**config.mk**
```make
export PLATFORM = asap7
export DESIGN_NAME = lcd_timing_gen
export DESIGN_NICKNAME = d
export VERILOG_FILES = /design/src/rtl/lcd_timing_pkg.sv /design/src/rtl/lcd_sync_counter.sv /design/src/rtl/lcd_timing_gen.sv
export SDC_FILE = /design/constraint.sdc
export NUM_CORES = 1
export LEC_CHECK = 0
export ABC_AREA = 1
export BUFFER_PORTS_ARGS = -buffer_cell BUFx4_ASAP7_75t_R
export CAP_MARGIN = 0
export CORE_MARGIN = 1
export CORE_UTILIZATION = 45
export CORNER = TC
export DETAILED_ROUTE_END_ITERATION = 8
export PLACE_DENSITY = 0.66
export SYNTH_ARGS = -nofsm -noshare
export SYNTH_HDL_FRONTEND = slang
export SYNTH_SLANG_ARGS = --single-unit
```
**constraint.sdc**
```tcl
# times in ps, capacitances in fF
create_clock -name lcd_clk -period 910 [get_ports lcd_clk]
set_input_delay 273 -clock lcd_clk [delete_from_list [all_inputs] [get_ports lcd_clk]]
set_output_delay 273 -clock lcd_clk [all_outputs]
set_load 0.5 [all_outputs]
```
**src/rtl/lcd_timing_pkg.sv**
```systemverilog
// lcd_timing_pkg
// Shared definitions for the LCD raster timing generator and the blocks
// that reuse its counter:
//   - default porch/active timing for the 800x480 panel
//   - pixel input format encodings (PIX_MODE)
//   - colour-bar test pattern colours and a lookup helper
//   - RGB565 -> RGB888 expansion helper
package lcd_timing_pkg;

  // Default 800x480 panel timing, in pixel clocks / lines
  localparam int DEF_H_SYNC   = 128;
  localparam int DEF_H_BP     = 88;
  localparam int DEF_H_ACTIVE = 800;
  localparam int DEF_H_FP     = 40;
  localparam int DEF_V_SYNC   = 2;
  localparam int DEF_V_BP     = 33;
  localparam int DEF_V_ACTIVE = 480;
  localparam int DEF_V_FP     = 10;
  localparam int DEF_CNT_W    = 11;

  // Pixel input formats
  localparam int PIX_MODE_RGB565 = 0;
  localparam int PIX_MODE_RGB888 = 1;

  // Colour bars, left to right, {R8, G8, B8}
  localparam logic [23:0] BAR_WHITE   = 24'hFFFFFF;
  localparam logic [23:0] BAR_YELLOW  = 24'hFFFF00;
  localparam logic [23:0] BAR_CYAN    = 24'h00FFFF;
  localparam logic [23:0] BAR_GREEN   = 24'h00FF00;
  localparam logic [23:0] BAR_MAGENTA = 24'hFF00FF;
  localparam logic [23:0] BAR_RED     = 24'hFF0000;
  localparam logic [23:0] BAR_BLUE    = 24'h0000FF;
  localparam logic [23:0] BAR_BLACK   = 24'h000000;

  // Bar index 0..7 to colour
  function automatic logic [23:0] bar_color(input logic [2:0] idx);
    case (idx)
      3'd0:    return BAR_WHITE;
      3'd1:    return BAR_YELLOW;
      3'd2:    return BAR_CYAN;
      3'd3:    return BAR_GREEN;
      3'd4:    return BAR_MAGENTA;
      3'd5:    return BAR_RED;
      3'd6:    return BAR_BLUE;
      default: return BAR_BLACK;
    endcase
  endfunction

  // MSB replication so full-scale 5/6-bit values map to full-scale 8-bit
  function automatic logic [23:0] rgb565_to_888(input logic [15:0] p);
    return {p[15:11], p[15:13], p[10:5], p[10:9], p[4:0], p[4:2]};
  endfunction

endpackage

```
**src/rtl/lcd_sync_counter.sv**
```systemverilog
// lcd_sync_counter
// Parameterised x/y raster counter with raw (unregistered, active-high)
// timing windows derived from the current count.
// Ports:
//   clk     in  pixel clock
//   rst     in  synchronous active-high reset, counters to 0
//   x, y    out current horizontal / vertical position
//   hs_raw  out x inside the horizontal sync window
//   vs_raw  out y inside the vertical sync window
//   act     out (x, y) inside the active area
//   sof     out first cycle of the frame (x = 0, y = 0)
module lcd_sync_counter #(
  parameter int H_SYNC   = 128,
  parameter int H_BP     = 88,
  parameter int H_ACTIVE = 800,
  parameter int H_FP     = 40,
  parameter int V_SYNC   = 2,
  parameter int V_BP     = 33,
  parameter int V_ACTIVE = 480,
  parameter int V_FP     = 10,
  parameter int CNT_W    = 11
) (
  input  logic             clk,
  input  logic             rst,
  output logic [CNT_W-1:0] x,
  output logic [CNT_W-1:0] y,
  output logic             hs_raw,
  output logic             vs_raw,
  output logic             act,
  output logic             sof
);

  localparam logic [CNT_W-1:0] H_LAST  = CNT_W'(H_SYNC + H_BP + H_ACTIVE + H_FP - 1);
  localparam logic [CNT_W-1:0] V_LAST  = CNT_W'(V_SYNC + V_BP + V_ACTIVE + V_FP - 1);
  localparam logic [CNT_W-1:0] H_SYNC_C = CNT_W'(H_SYNC);
  localparam logic [CNT_W-1:0] V_SYNC_C = CNT_W'(V_SYNC);
  localparam logic [CNT_W-1:0] H_START = CNT_W'(H_SYNC + H_BP);
  localparam logic [CNT_W-1:0] H_END   = CNT_W'(H_SYNC + H_BP + H_ACTIVE);
  localparam logic [CNT_W-1:0] V_START = CNT_W'(V_SYNC + V_BP);
  localparam logic [CNT_W-1:0] V_END   = CNT_W'(V_SYNC + V_BP + V_ACTIVE);

  // Raster position: x wraps every line, y advances on the x wrap and
  // both wrap together at the last pixel of the frame
  always_ff @(posedge clk) begin
    if (rst) begin
      x <= '0;
      y <= '0;
    end else if (x == H_LAST) begin
      x <= '0;
      if (y == V_LAST) begin
        y <= '0;
      end else begin
        y <= y + 1'b1;
      end
    end else begin
      x <= x + 1'b1;
    end
  end

  // Timing windows decoded straight from the current position
  always_comb begin
    hs_raw = (x < H_SYNC_C);
    vs_raw = (y < V_SYNC_C);
    act    = (x >= H_START) && (x < H_END) && (y >= V_START) && (y < V_END);
    sof    = (x == '0) && (y == '0);
  end

endmodule

```
**src/rtl/lcd_timing_gen.sv**
```systemverilog
// lcd_timing_gen
// Panel timing generator: raster timing from porch parameters, pixel fetch
// over valid/ready, RGB565 expansion, underflow fill/accounting and a
// colour-bar test pattern. All panel outputs are one register stage after
// the raster counter so HS/VS/DE/RGB stay mutually aligned.
// Ports:
//   lcd_clk      in  pixel clock
//   rst          in  synchronous active-high reset
//   pattern_en   in  colour-bar request, sampled at frame start
//   ufl_clr      in  clears ufl_sticky and ufl_cnt
//   pix_valid    in  upstream pixel available
//   pix_ready    out pixel consumed when high together with pix_valid
//   pix_data     in  pixel word (RGB565 in [15:0] or RGB888)
//   lcd_hs/vs/de out panel strobes at their configured polarity
//   lcd_rgb      out panel colour {R8, G8, B8}
//   pos_x, pos_y out active-area coordinate of the current lcd_rgb
//   frame_start  out one-cycle pulse on the first output cycle of a frame
//   ufl_sticky   out underflow seen since last clear
//   ufl_cnt      out saturating underflow pixel count
module lcd_timing_gen
  import lcd_timing_pkg::*;
#(
  parameter int          H_SYNC   = DEF_H_SYNC,
  parameter int          H_BP     = DEF_H_BP,
  parameter int          H_ACTIVE = DEF_H_ACTIVE,
  parameter int          H_FP     = DEF_H_FP,
  parameter int          V_SYNC   = DEF_V_SYNC,
  parameter int          V_BP     = DEF_V_BP,
  parameter int          V_ACTIVE = DEF_V_ACTIVE,
  parameter int          V_FP     = DEF_V_FP,
  parameter int          CNT_W    = DEF_CNT_W,
  parameter logic        HS_POL   = 1'b0,
  parameter logic        VS_POL   = 1'b0,
  parameter logic        DE_POL   = 1'b1,
  parameter int          PIX_MODE = PIX_MODE_RGB565,
  parameter logic [23:0] FILL_RGB = 24'h000000
) (
  input  logic             lcd_clk,
  input  logic             rst,
  input  logic             pattern_en,
  input  logic             ufl_clr,
  input  logic             pix_valid,
  output logic             pix_ready,
  input  logic [23:0]      pix_data,
  output logic             lcd_hs,
  output logic             lcd_vs,
  output logic             lcd_de,
  output logic [23:0]      lcd_rgb,
  output logic [CNT_W-1:0] pos_x,
  output logic [CNT_W-1:0] pos_y,
  output logic             frame_start,
  output logic             ufl_sticky,
  output logic [15:0]      ufl_cnt
);

  // Bars are H_ACTIVE/8 wide; any remainder columns on the right are black.
  // A raster narrower than 8 columns has no bars at all.
  localparam int BAR_W   = (H_ACTIVE >= 8) ? (H_ACTIVE / 8) : 1;
  localparam int BAR_END = (H_ACTIVE >= 8) ? (BAR_W * 8) : 0;

  localparam logic [CNT_W-1:0] H_START_C = CNT_W'(H_SYNC + H_BP);
  localparam logic [CNT_W-1:0] V_START_C = CNT_W'(V_SYNC + V_BP);
  localparam logic [CNT_W-1:0] BAR_W_C   = CNT_W'(BAR_W);
  localparam logic [CNT_W-1:0] BAR_END_C = CNT_W'(BAR_END);

  logic [CNT_W-1:0] x;
  logic [CNT_W-1:0] y;
  logic             hs_raw;
  logic             vs_raw;
  logic             act;
  logic             sof;
  logic             pat_mode;
  logic             ufl;
  logic [CNT_W-1:0] col;
  logic [CNT_W-1:0] row;
  logic [2:0]       bar_idx;
  logic [23:0]      pix_next;

  lcd_sync_counter #(
    .H_SYNC   (H_SYNC),
    .H_BP     (H_BP),
    .H_ACTIVE (H_ACTIVE),
    .H_FP     (H_FP),
    .V_SYNC   (V_SYNC),
    .V_BP     (V_BP),
    .V_ACTIVE (V_ACTIVE),
    .V_FP     (V_FP),
    .CNT_W    (CNT_W)
  ) u_sync_counter (
    .clk    (lcd_clk),
    .rst    (rst),
    .x      (x),
    .y      (y),
    .hs_raw (hs_raw),
    .vs_raw (vs_raw),
    .act    (act),
    .sof    (sof)
  );

  // Handshake and pixel selection for the current counter cycle.
  // pix_ready never looks at pix_valid; an active cycle without valid data
  // is an underflow and shows the fill colour without stalling the raster.
  always_comb begin
    pix_ready = act && !pat_mode && !rst;
    ufl       = act && !pat_mode && !pix_valid;
    col       = x - H_START_C;
    row       = y - V_START_C;
    bar_idx   = 3'(col / BAR_W_C);
    pix_next  = '0;
    if (act) begin
      if (pat_mode) begin
        if (col < BAR_END_C) begin
          pix_next = bar_color(bar_idx);
        end else begin
          pix_next = BAR_BLACK;
        end
      end else if (pix_valid) begin
        pix_next = (PIX_MODE == PIX_MODE_RGB888) ? pix_data : rgb565_to_888(pix_data[15:0]);
      end else begin
        pix_next = FILL_RGB;
      end
    end
  end

  // Output stage, one cycle behind the counter. The mode latch updates only
  // at the end of the first cycle of a frame, so a frame never mixes modes.
  always_ff @(posedge lcd_clk) begin
    if (rst) begin
      lcd_hs      <= ~HS_POL;
      lcd_vs      <= ~VS_POL;
      lcd_de      <= ~DE_POL;
      lcd_rgb     <= '0;
      pos_x       <= '0;
      pos_y       <= '0;
      frame_start <= 1'b0;
      pat_mode    <= 1'b0;
    end else begin
      lcd_hs      <= hs_raw ? HS_POL : ~HS_POL;
      lcd_vs      <= vs_raw ? VS_POL : ~VS_POL;
      lcd_de      <= act ? DE_POL : ~DE_POL;
      lcd_rgb     <= pix_next;
      pos_x       <= act ? col : '0;
      pos_y       <= act ? row : '0;
      frame_start <= sof;
      if (sof) begin
        pat_mode <= pattern_en;
      end
    end
  end

  // Underflow accounting; a clear takes priority over an underflow that
  // happens in the same cycle
  always_ff @(posedge lcd_clk) begin
    if (rst || ufl_clr) begin
      ufl_sticky <= 1'b0;
      ufl_cnt    <= '0;
    end else if (ufl) begin
      ufl_sticky <= 1'b1;
      if (ufl_cnt != 16'hFFFF) begin
        ufl_cnt <= ufl_cnt + 16'd1;
      end
    end
  end

endmodule

```
# After elaboration in Yosys (flattened, before gate mapping)
# Cells that the tools add are included.
# W data, S select, Z words.
totals:
  reg_bits: 90
  latchBits: 0
  ramBits: 0
  romBits: 0
  in_bits: 29
  out_inout_bits: 68
  wordCells: 60
  mem_count: 0
classes:
  add_sub_neg: 5
  multipliers: 0
  n_div: 1
  order_cmp: 7
  eq_ne: 9
  shifts: 0
  n_mux: 8
  bitwise: 1
  reduce_logical: 17
op_table:
  columns: ["operator", "count"]
  rows:
  - ["$pmux W24 S7", 1]
  - ["$mux W24", 3]
  - ["$lt A11 B10 Y1 const B", 3]
  - ["$add A11 B1 Y11 const B", 2]
  - ["$logic_not A11 Y1", 2]
  - ["$add A16 B1 Y16 const B", 1]
  - ["$ne A16 B16 Y1 const B", 1]
  - ["$div A11 B7 Y11 const B", 1]
  - ["$eq A11 B10 Y1 const B", 1]
  - ["$eq A11 B11 Y1 const B", 1]
  - ["$ge A11 B6 Y1 const B", 1]
  - ["$ge A11 B8 Y1 const B", 1]
  - ["$lt A11 B2 Y1 const B", 1]
  - ["$lt A11 B8 Y1 const B", 1]
  - ["$mux W11", 1]
  - ["$sub A11 B6 Y11 const B", 1]
  - ["$sub A11 B8 Y11 const B", 1]
  - ["$eq A3 B3 Y1 const B", 3]
  - ["$logic_and A1 B1 Y1", 7]
  - ["$eq A3 B2 Y1 const B", 2]
  - ["$reduce_or A2 Y1", 2]
  - ["$eq A3 B1 Y1 const B", 1]
  - ["$logic_not A1 Y1", 3]
  - ["$logic_not A3 Y1", 1]
  - ["4 further kinds", 6]

# Logic depth before layout (Yosys ltp)
# Gate-level depths: netlist (run 1).
logic_depth:
  depth_word: 7
  depth_mapped: 22
  depth_no_buf: 21

# By module
# From an unflattened synthesis (run 1), not the netlist that was laid out.
unflattened:
  hier_cells: 627
  area_unflattened_um2: 70.961
by_module_without_submodules:
  columns: ["mod", "instances", "cells_each", "area_per_inst_um2", "seq_area_each_um2"]
  rows:
  - ["lcd_timing_gen", 1, 430, 48.129, 17.496]
  - ["lcd_sync_counter", 1, 197, 22.832, 6.415]

# Worst setup path after synthesis (run 1)
# No wires, ideal clock.
synth_timing:
  path_kind: "input -> output"
  from: "in rst"
  to: "out pix_ready"
  arrival_time_ps: 361.1
  t_required_ps: 637.0
  setup_slack_ps: 275.9
  path_stages: 3
  path_buffers: 1
  path_cell_list: "NOR2x1 -> BUFx2 -> AND2x2"
synth_between:
  elab_chain_len: 2
synth_lines:
  columns: ["item", "line_no", "text"]
  rows:
  - ["from (decl)", "lcd_timing_gen.sv:39", "input logic rst,"]
  - ["$logic_not A1 Y1", "lcd_timing_gen.sv:104", "pix_ready = act && !pat_mode && !rst;"]
  - ["$logic_and A1 B1 Y1", "lcd_timing_gen.sv:104", null]
  - ["to (decl)", "lcd_timing_gen.sv:43", "output logic pix_ready,"]
# No other way between the ends.

# Final worst setup path (run 1)
layout_timing:
  from: "reg u_sync_counter.y[0]"
  to: "out pix_ready"
layout_between:
  elab_chain_len: 5
  word_cells_on_any_way: 6
  cone_classes: "2 x order compare; 4 x reduce/logical"
layout_lines:
  columns: ["item", "line_no", "text"]
  rows:
  - ["from (decl)", "lcd_sync_counter.sv:26", "output logic [CNT_W-1:0] y,"]
  - ["from (signal assigned)", "lcd_sync_counter.sv:53", "y <= y + 1'b1;"]
  - ["$ge A11 B6 Y1", "lcd_sync_counter.sv:64", "act = (x >= H_START) && (x < H_END) && (y >= V_START) && (y < V_END);"]
  - ["$logic_and A1 B1 Y1", "lcd_sync_counter.sv:64", null]
  - ["$logic_and A1 B1 Y1 (*)", "lcd_sync_counter.sv:64", null]
  - ["$logic_and A1 B1 Y1 (*) (2 in series)", "lcd_timing_gen.sv:104", null]
# Mark *: on every way between the ends. The rest lies on a longest branch, timed or not.

==> flow_metrics.tcl, run 1 <==
set metrics [dict create \
    status "completed" \
    start_util 0.457 \
    rows 44 \
    cp_cell_sequence "NOR2x1 -> NOR2x1 -> NAND2x1 -> NOR2x1 -> NOR2x1 -> NOR2x1 -> AND3x1 -> AO21x1 -> NOR2x1 -> AND2x2 -> BUFx4" \
    wire_per_inst_um 1.50 \
    power_density_nw_per_um2 2530 \
    dieArea_um2 197 \
    crit_slowest_cell "DFFHQNx1" \
    cp_max_fo 18 \
    drtAntennaViolNets 0 \
    syn2layout_area_growth_pct 19.4 \
    hold_violations 0 \
    root_buffer "BUFx4" \
    hold_depth 1 \
    grtUsageTotal 0.0723 \
    cts_buffer_depth 2 \
    h-tree-depth 3 \
    start_kind "register" \
    worstPathArrival_ps 476 \
    min_period_ps 749 \
    cts_setup_buffers 0 \
    fp.dieW_um 14.0 \
    fmax_mhz 1340 \
    min_path_type "register to register" \
    gp_congestion 0.535 \
    grt_pass1_wl_um 1860 \
    period_share 0.823 \
    leakage_nw 82.3 \
    skew_ps 4.66 \
    layout.nets 686 \
    r2r_start "u_sync_counter.x[3]" \
    postSynthCellCount 573 \
    drt-total-wl_um 1120 \
    die_h_um 14.0 \
    cts.repair.resized 0 \
    rsz0062_at_grt "false" \
    via_per_inst 5.80 \
    tns_ps 0 \
    irDropWorstVdd_v 0.000786 \
    clock-sinks 82 \
    slew_violations 0 \
    firstDrtPassIters 3 \
    final_layout_size_suffix_gt1_frac 0.313 \
    maxCapViolCount 0 \
    grt_max_degree 20 \
    layout_commonest_cell "INVx1" \
    min_to "u_sync_counter.y[2]" \
    regToRegSetupSlack_ps 300 \
    path_class "register to primary output" \
    layout.cells.non_filler 749 \
    crit_top_cell "NOR2x1" \
    worstHoldStart "u_sync_counter.y[2]" \
    cts_tree "done" \
    insertion_delay_ps 65 \
    worst_pin_slew_ps 139 \
    r2r_end "lcd_rgb[3]" \
    crit_path_max_incr_delay_ps 73 \
    cp_data_required_time_ps 637 \
    setup_viol 0 \
    post-dp-hpwl_um 908 \
    critPathCaptureType "primary output" \
    ff2ff_path_depth 20 \
    num_vias 4342 \
    syn_area_um2 65.1 \
    io_buffers 88 \
    postCtsHoldBufs 0 \
    insertedDiodeCount 0 \
    coreArea_um2 142 \
    ys_ff_latch 82 \
    syn_avg_cell_area_um2 0.114 \
    ys_warn_count 1 \
    maxSlewHeadroom 0.567 \
    synthDistinctLibCells 31 \
    placedCellCount 734 \
    grt-ovfl-total 0 \
    io_pins 97 \
    ys_seq_area_frac 0.368 \
    final_cell_mix "INVx1 (146), BUFx4 (97), DFFHQNx1 (82), NOR2x1 (44), AND2x2 (43)" \
    seqCellArea_um2 23.9 \
    clk_pin_slew_ps 26 \
    grt_pass1_vias 4185 \
    drcViolationCount 0 \
    initialDrtViolationCount 36 \
    cts_made_buffers 9 \
    multi_input_area_um2 32.9 \
    fillers 781 \
]
registers in the layout (all words and copies together) (netlist names), 11 cells and up:
signal	count
lcd_rgb	16
u_sync_counter.x	11
pos_x	11
ufl_cnt	16
u_sync_counter.y	11
pos_y	11
area by class of cell:
class,count,area share
clock inverter,1,0.00413
inverter,153,0.0882
multi-input combinational,320,0.424
tap,88,0.0330
timing repair buffer,88,0.116
sequential,82,0.308
tie,3,0.00169
clock buffer,14,0.0252
metal layers:
metal	routed length (um)	GRT usage
M2	483	0.171
M3	507	0.133
M4	97	0.0242
M5	35	0.0259
M6	0	0
M7	0	0
report_power, final:
group	internal [mW]	switching, mW
combinational	0.00571	0.00524
sequential	0.107	0.000599
clock	0.0417	0.0369
total	0.154	0.0427
per-stage QoR:
step	utilization	total power [mW]	cell area, um2	worst slack, ps	hold slack [ps]
floorplan	-	0.119	65.1	276	54.2
global placement	0.529	0.123	75.4	191	57.5
detailed placement	0.529	0.123	75.4	191	58.0
CTS	0.545	0.198	77.7	152	57.9
global route	0.545	0.202	77.7	132	59.2
finish	0.545	0.197	77.7	161	57.8
logic make-up (layout without fill, tap and decap cells):
group / count (synthesis) / in the layout / share of synthesized area
AND/OR/NAND/NOR: 199 / 199 / 0.285
flip-flops: 82 / 82 / 0.368
buffers and inverters: 170 / 256 / 0.126
XOR/XNOR: 16 / 16 / 0.0401
other: 1 / 3 / 0.000672
AO/OA/AOI/OAI: 105 / 105 / 0.181
critical path, delay by kind of cell, from the launching register on:
| kind | cells | cell delay (ps) |
|---|---|---|
| flip-flops | 1 | 73 |
| AND/OR/NAND/NOR | 9 | 275 |
| buffers and inverters | 1 | 26 |
| AO/OA/AOI/OAI | 1 | 34 |
Yosys cell counts:
| cell type | instances | area (um2) |
|---|---|---|
| AND3x1 | 29 | 2.54 |
| AND4x1 | 3 | 0.306 |
| DFFHQNx1 | 82 | 23.9 |
| XOR2x1 | 3 | 0.525 |
| OA21x2 | 20 | 2.04 |
| NAND2x1 | 34 | 2.97 |
| AND5x1 | 2 | 0.233 |
| AO21x2 | 1 | 0.102 |
| OR4x1 | 4 | 0.408 |
| AND2x2 | 43 | 3.76 |
| NOR2x2 | 4 | 0.583 |
| INVx1 | 146 | 6.39 |
| BUFx6f | 1 | 0.146 |
| BUFx2 | 16 | 1.17 |
| TIELOx1 | 1 | 0.0437 |
| INVx2 | 5 | 0.292 |
| NAND2x2 | 5 | 0.729 |
| NOR2x1 | 44 | 3.85 |
| AOI22x1 | 3 | 0.437 |
| AO21x1 | 13 | 1.14 |
| OR2x2 | 1 | 0.0875 |
| OR5x1 | 1 | 0.117 |
| OAI21x1 | 21 | 2.45 |
| NAND3x1 | 4 | 0.642 |
| AOI21x1 | 37 | 4.32 |
| OR3x1 | 23 | 2.01 |
| OA211x2 | 9 | 1.05 |
| XOR2x2 | 13 | 2.08 |
| INVx4 | 2 | 0.175 |
| AO31x2 | 1 | 0.233 |
| NOR3x1 | 2 | 0.321 |
worst max path at each step:
stage	cells after the start	slack [ps]	startpoint	endpoint
final	11	161	u_sync_counter.y[0]	pix_ready
after global routing	11	132	u_sync_counter.y[0]	pix_ready
after CTS	11	152	u_sync_counter.y[0]	pix_ready
after detailed placement	4	191	rst	pix_ready
after global placement	4	191	rst	pix_ready
after floorplan	3	276	rst	pix_ready
Power figures use the tool's default switching activity.
==> run 2: changes to the inputs <==
==> constraint.sdc (replaced) <==
# times in ps, capacitances in fF
create_clock -name lcd_clk -period 720 [get_ports lcd_clk]
set_input_delay 216 -clock lcd_clk [delete_from_list [all_inputs] [get_ports lcd_clk]]
set_output_delay 216 -clock lcd_clk [all_outputs]
set_load 0.5 [all_outputs]
==> run 2 against run 1 <==
- worst hold slack better by 0.42 ps
- total power up 34%
- routed wire length down 0.53%
- critical path depth unchanged
- non-clock buffer count up 1
- die area unchanged
- clock power up 45%
- critical path type unchanged
- largest cell class unchanged
==> flow_metrics.tcl, run 2 (synthesis results as in run 1) <==
set metrics [dict create \
    finalPower_uw 263 \
    rows 44 \
    drcViolationCount 0 \
    regToRegSetupSlack_ps 112 \
    grtUsageTotal 0.0719 \
    start_util 0.457 \
    maxCapViolCount 0 \
    initialDrtViolationCount 56 \
    fmax_mhz 1580 \
    critPathCaptureType "primary output" \
    p_clk_frac 0.432 \
    firstDrtPassIters 3 \
    crit_top_cell "NOR2x1" \
    syn2layout_area_growth_pct 20.1 \
    status "completed" \
    num_vias 4341 \
    min_period_ps 633 \
    slew_violations 0 \
    placedCellCount 735 \
    root_buffer "BUFx4" \
    clock-sinks 82 \
    p_switching_uw 56.2 \
    dieArea_um2 197 \
    grt-ovfl-total 0 \
    power_density_nw_per_um2 3370 \
    layout.nets 687 \
    irDropWorstVdd_v 0.00153 \
    hold_violations 0 \
    worstPathArrival_ps 417 \
    io_pins 97 \
    insertedDiodeCount 0 \
    drt-total-wl_um 1120 \
    die_h_um 14.0 \
    insertion_delay_ps 65 \
    r2r_end "lcd_rgb[4]" \
    worst_pin_slew_ps 128 \
    leakage_nw 83.2 \
    layout_commonest_cell "INVx1" \
    period_share 0.879 \
    sequentialPowerShare 0.515 \
    grt_max_degree 20 \
    cp_max_fo 5 \
    skew_ps 4.31 \
    combPwrFrac 0.053 \
    via_per_inst 5.78 \
    post-dp-hpwl_um 906 \
    cp_cell_sequence "NOR2x1 -> NOR2x1 -> NAND2x1 -> NOR2x1 -> NOR2x1 -> NOR2x1 -> AND3x1 -> AO21x1 -> NOR2x1 -> AND2x2 -> BUFx4" \
    hold_depth 1 \
    cts_setup_buffers 0 \
    grt_pass1_vias 4202 \
    cts.repair.resized 0 \
    r2r_start "u_sync_counter.x[3]" \
    path_class "register to primary output" \
    tns_ps 0 \
    min_path_type "register to register" \
    fp.dieW_um 14.0 \
    crit_slowest_cell "DFFHQNx1" \
    drtAntennaViolNets 0 \
    start_kind "register" \
    min_to "u_sync_counter.y[2]" \
    clk_pin_slew_ps 26 \
    ff2ff_path_depth 20 \
    cts_tree "done" \
    grt_pass1_wl_um 1860 \
    coreArea_um2 142 \
    cts_made_buffers 9 \
    largestRegisters "lcd_rgb: 16 flops, ufl_cnt: 16 flops" \
    crit_family "simple AND/OR/NAND/NOR gates" \
    maxSlewHeadroom 0.599 \
    cp_data_required_time_ps 504 \
    layout.cells.non_filler 751 \
    setup_viol 0 \
    rsz0062_at_grt "false" \
    wire_per_inst_um 1.49 \
    gp_congestion 0.541 \
    final_cell_mix "INVx1 (146), BUFx4 (97), DFFHQNx1 (82), NOR2x1 (44), AND2x2 (43)" \
    internal_power_uw 207 \
    crit_path_max_incr_delay_ps 74 \
    crit_buf_inv 1 \
    switching_share 0.214 \
    final_layout_size_suffix_gt1_frac 0.315 \
    worstHoldStart "u_sync_counter.y[2]" \
    postCtsHoldBufs 0 \
    h-tree-depth 3 \
    cts_buffer_depth 2 \
    io_buffers 88 \
]
==> run 2: cell count changes in the layout (fill, tap and decap cells not counted) <==
cell / before / now
BUFx24: 1 / 2
BUFx3: 0 / 1
BUFx4f: 1 / 0
CKINVDCx5p33: 1 / 0
CKINVDCx6p67: 0 / 1
INVx3: 0 / 1
==> run 2: power by group through the flow <==
stage	Sequential, mW	Combinational [mW]	Clock [mW]
4_1_cts	0.136	0.0140	0.115
6_report	0.136	0.0138	0.114
2_1_floorplan	0.141	0.00927	0
3_3_place_gp	0.141	0.0138	0
5_1_grt	0.136	0.0146	0.119
3_5_place_dp	0.141	0.0139	0
==> run 2: cell type report <==
cell class / count / area, um2
sequential: 82 / 23.9
clock inverter: 2 / 0.423
inverter: 153 / 6.85
multi-input combinational: 320 / 32.9
tap: 88 / 2.57
tie: 3 / 0.131
clock buffer: 14 / 2.27
fill: 785 / 64.3
timing repair buffer: 89 / 9.07
==> run 2: how the worst max path moves through the flow <==
stage,endpoint,cells past startpoint,from
floorplan,pix_ready,11,u_sync_counter.y[0]
global placement,lcd_rgb[3],20,u_sync_counter.x[3]
detailed placement,lcd_rgb[4],20,u_sync_counter.x[3]
CTS,pix_ready,11,u_sync_counter.y[0]
global route,pix_ready,11,u_sync_counter.y[0]
finish,pix_ready,11,u_sync_counter.y[0]
==> run 2: stage by stage <==
stage          hold slack (ps)  utilization  instance area [um2]  setup WS [ps]
5_1_grt                   59.8        0.549                 78.2           63.8
3_5_place_dp              56.9        0.530                 75.5            114
4_1_cts                   57.3        0.549                 78.2           84.4
3_3_place_gp              57.7        0.530                 75.5            122
6_report                  58.2        0.549                 78.2           87.4
2_1_floorplan             54.2            -                 65.1            162
==> run 2: per-layer routing <==
metal	wire (um)	part of all wire	track usage	vias to the layer above
M4	91	0.081	0.0220	44
M6	0	0	0	0
M7	0	0	0	-
M1	-	-	-	1913
M5	33	0.030	0.0244	0
M2	486	0.43	0.168	2200
M3	506	0.45	0.136	184
==> run 2: worst reg2reg max path: cells and delay by family, from the launching register on <==
family	cells	stage delay, ps
compound gates	13	344
xor+xnor	2	80
buf+inv	2	27
flops	1	83
simple gates	3	59
==> run 3: changes to the inputs <==
--- a/config.mk
+++ b/config.mk
@@ -5,7 +5,6 @@
 export SDC_FILE = /design/constraint.sdc
 export NUM_CORES = 1
 export LEC_CHECK = 0
-export ABC_AREA = 1
 export BUFFER_PORTS_ARGS = -buffer_cell BUFx4_ASAP7_75t_R
 export CAP_MARGIN = 0
 export CORE_MARGIN = 1
==> run 3 against run 2 <==
- clock-buffer cell count fell by 1
- sequential share of layout area grew 0.75 points
- design area decreased by 2.4%
- total power decreased by 3.2%
- utilization shrank 1.3 points
- non-clock buffer count did not move
- largest power group unchanged
- cell count fell by 6.5%
==> flow_metrics.tcl, run 3 <==
set metrics [dict create \
    status "completed" \
    postSynthCellCount 541 \
    postCtsHoldBufs 0 \
    cp_max_fo 15 \
    final_cell_mix "BUFx4 (97), DFFHQNx1 (82), INVx1 (78), AND3x1 (61), NAND2x1 (39)" \
    layout.nets 638 \
    coreArea_um2 142 \
    h-tree-depth 3 \
    io_buffers 88 \
    drtAntennaViolNets 0 \
    io_pins 97 \
    fmax_mhz 1540 \
    start_kind "register" \
    cts_buffer_depth 2 \
    cts_made_buffers 9 \
    routed-wl-m3_um 577 \
    power_density_nw_per_um2 3340 \
    r2r_end "lcd_rgb[7]" \
    fp.dieW_um 14.0 \
    grt-ovfl-total 0 \
    initialDrtViolationCount 133 \
    skew_ps 4.52 \
    synthFlopType "DFFHQNx1" \
    seqCellArea_um2 23.9 \
    worst_slack_ps 70.4 \
    irDropWorstVdd_v 0.00147 \
    crit_slowest_cell "DFFHQNx1" \
    hold_depth 1 \
    via_per_inst 6.66 \
    clock-sinks 82 \
    ff2ff_path_depth 13 \
    ys_seq_area_frac 0.367 \
    syn_area_um2 65.2 \
    crit_top_cell "OA211x2" \
    insertion_delay_ps 65 \
    layout.cells.non_filler 702 \
    crit_path_max_incr_delay_ps 98 \
    root_buffer "BUFx4" \
    grt_pass1_vias 4386 \
    hold_violations 0 \
    internal_power_uw 198 \
    syn2layout_area_growth_pct 17.0 \
    grt_pass1_wl_um 1980 \
    sequentialPowerShare 0.538 \
    cts_setup_buffers 0 \
    cts.repair.resized 0 \
    die_h_um 14.0 \
    wl_m4_um 103 \
    crit_family "compound AO/OA/AOI/OAI gates" \
    setup_viol 0 \
    syn_avg_cell_area_um2 0.121 \
    ys_ff_latch 82 \
    min_path_type "register to register" \
    grt_max_degree 33 \
    slew_violations 0 \
    ys_top_cells_by_count "DFFHQNx1 (82), INVx1 (78), AND3x1 (61)" \
    path_class "register to register" \
    rows 44 \
    largestRegisters "lcd_rgb: 16 flops, ufl_cnt: 16 flops" \
    cts_tree "done" \
    ys_async_sr_fraction 0 \
    grtUsageTotal 0.0767 \
    period_share 0.902 \
    r2r_start "u_sync_counter.x[3]" \
    cp_cell_sequence "OAI21x1 -> AND4x1 -> OR4x1 -> AOI211x1 -> AND2x4 -> AO32x1 -> OA211x2 -> OR3x2 -> XNOR2x1 -> AO21x1 -> OA211x2 -> OA31x2 -> OA21x2" \
    switching_share 0.221 \
    layout_commonest_cell "BUFx4" \
    yosys.cell_count.top_type "DFFHQNx1" \
    dieArea_um2 197 \
    synth.top_cell.area_share 0.367 \
    clk_pin_slew_ps 26 \
    worst_pin_slew_ps 128 \
    maxSlewHeadroom 0.600 \
    firstDrtPassIters 4 \
    synth_top_area_cell "DFFHQNx1" \
    synthDistinctLibCells 37 \
    p_clk_frac 0.416 \
    insertedDiodeCount 0 \
    num_vias 4676 \
    combPwrFrac 0.046 \
    start_util 0.458 \
    p_switching_uw 56.2 \
    gp_congestion 0.542 \
    tns_ps 0 \
    wire_per_inst_um 1.75 \
    worstHoldStart "ufl_sticky" \
    fillers 772 \
    place_ws_ps 78.5 \
    whs_ps 53.4 \
    final_layout_size_suffix_gt1_frac 0.353 \
    ys_warn_count 1 \
    drcViolationCount 0 \
    drt-total-wl_um 1230 \
    min_to "ufl_sticky" \
    synth_area_leaders "DFFHQNx1 (37%), AND3x1 (8.2%), INVx1 (5.2%), NAND2x1 (5.2%), AND2x2 (4.8%)" \
    worstPathArrival_ps 711 \
    cp_data_required_time_ps 781 \
    critPathCaptureType "register" \
    regToRegSetupSlack_ps 70 \
    wl_m2_um 499 \
    rsz0062_at_grt "false" \
    crit_buf_inv 0 \
    post-dp-hpwl_um 950 \
    multi_input_area_um2 34.9 \
    maxCapViolCount 0 \
    placedCellCount 686 \
    leakage_nw 83.3 \
    min_period_ps 650 \
]
==> run 3: cell types whose count changed after synthesis, sizes merged, moves of 13 or more <==
cell / change
AOI21: -27
INV: -75
XNOR2: +13
AND3: +32
NOR2: -29
BUF: +17
==> run 3: cell families (layout without fill, tap and decap cells) <==
family,after synthesis,in the layout,synth area share
buffers and inverters,112,183,0.0970
and+or+nand+nor,228,228,0.316
AOI/OAI and AO/OA,100,100,0.175
other,1,3,0.000671
xor gates and xnor gates,18,18,0.0445
DFF,82,82,0.367
==> run 3: layer usage <==
metal	track usage	share of wire	vias up
M1	-	-	1933
M2	0.176	0.41	2468
M3	0.147	0.47	220
M4	0.0211	0.084	55
M5	0.0303	0.037	0
M6	0	0	0
M7	0	0	-
==> run 3: power by group through the flow <==
stage / combinational [mW] / clock (mW) / sequential (mW)
floorplan: 0.00830 / 0 / 0.142
global placement: 0.0117 / 0 / 0.143
detailed placement: 0.0117 / 0 / 0.143
CTS: 0.0117 / 0.108 / 0.137
global route: 0.0123 / 0.112 / 0.137
finish: 0.0116 / 0.106 / 0.137
==> run 3: worst max-delay path by stage <==
stage	cells past startpoint	from	to
4_1_cts	13	u_sync_counter.x[3]	lcd_rgb[7]
2_1_floorplan	16	u_sync_counter.x[3]	lcd_rgb[3]
3_3_place_gp	13	u_sync_counter.x[3]	lcd_rgb[5]
5_1_grt	13	u_sync_counter.x[3]	lcd_rgb[3]
3_5_place_dp	13	u_sync_counter.x[3]	lcd_rgb[5]
6_report	13	u_sync_counter.x[3]	lcd_rgb[7]
==> run 3: final cells by class <==
| cell class | instances | share of cell area |
|---|---|---|
| flip-flops and latches | 82 | 0.313 |
| clock inverters | 3 | 0.00382 |
| multi-input cells | 346 | 0.458 |
| tie cells | 3 | 0.00172 |
| well taps | 88 | 0.0336 |
| inverters | 78 | 0.0447 |
| clock buffers | 13 | 0.0260 |
| repair buffers | 89 | 0.119 |
==> run 3: metrics by stage <==
stage | instance area [um2] | total power [mW] | util
global placement | 74.0 | 0.154 | 0.520
detailed placement | 74.0 | 0.154 | 0.520
finish | 76.3 | 0.255 | 0.536
global route | 76.3 | 0.261 | 0.536
CTS | 76.3 | 0.256 | 0.536
floorplan | 65.3 | 0.150 | -
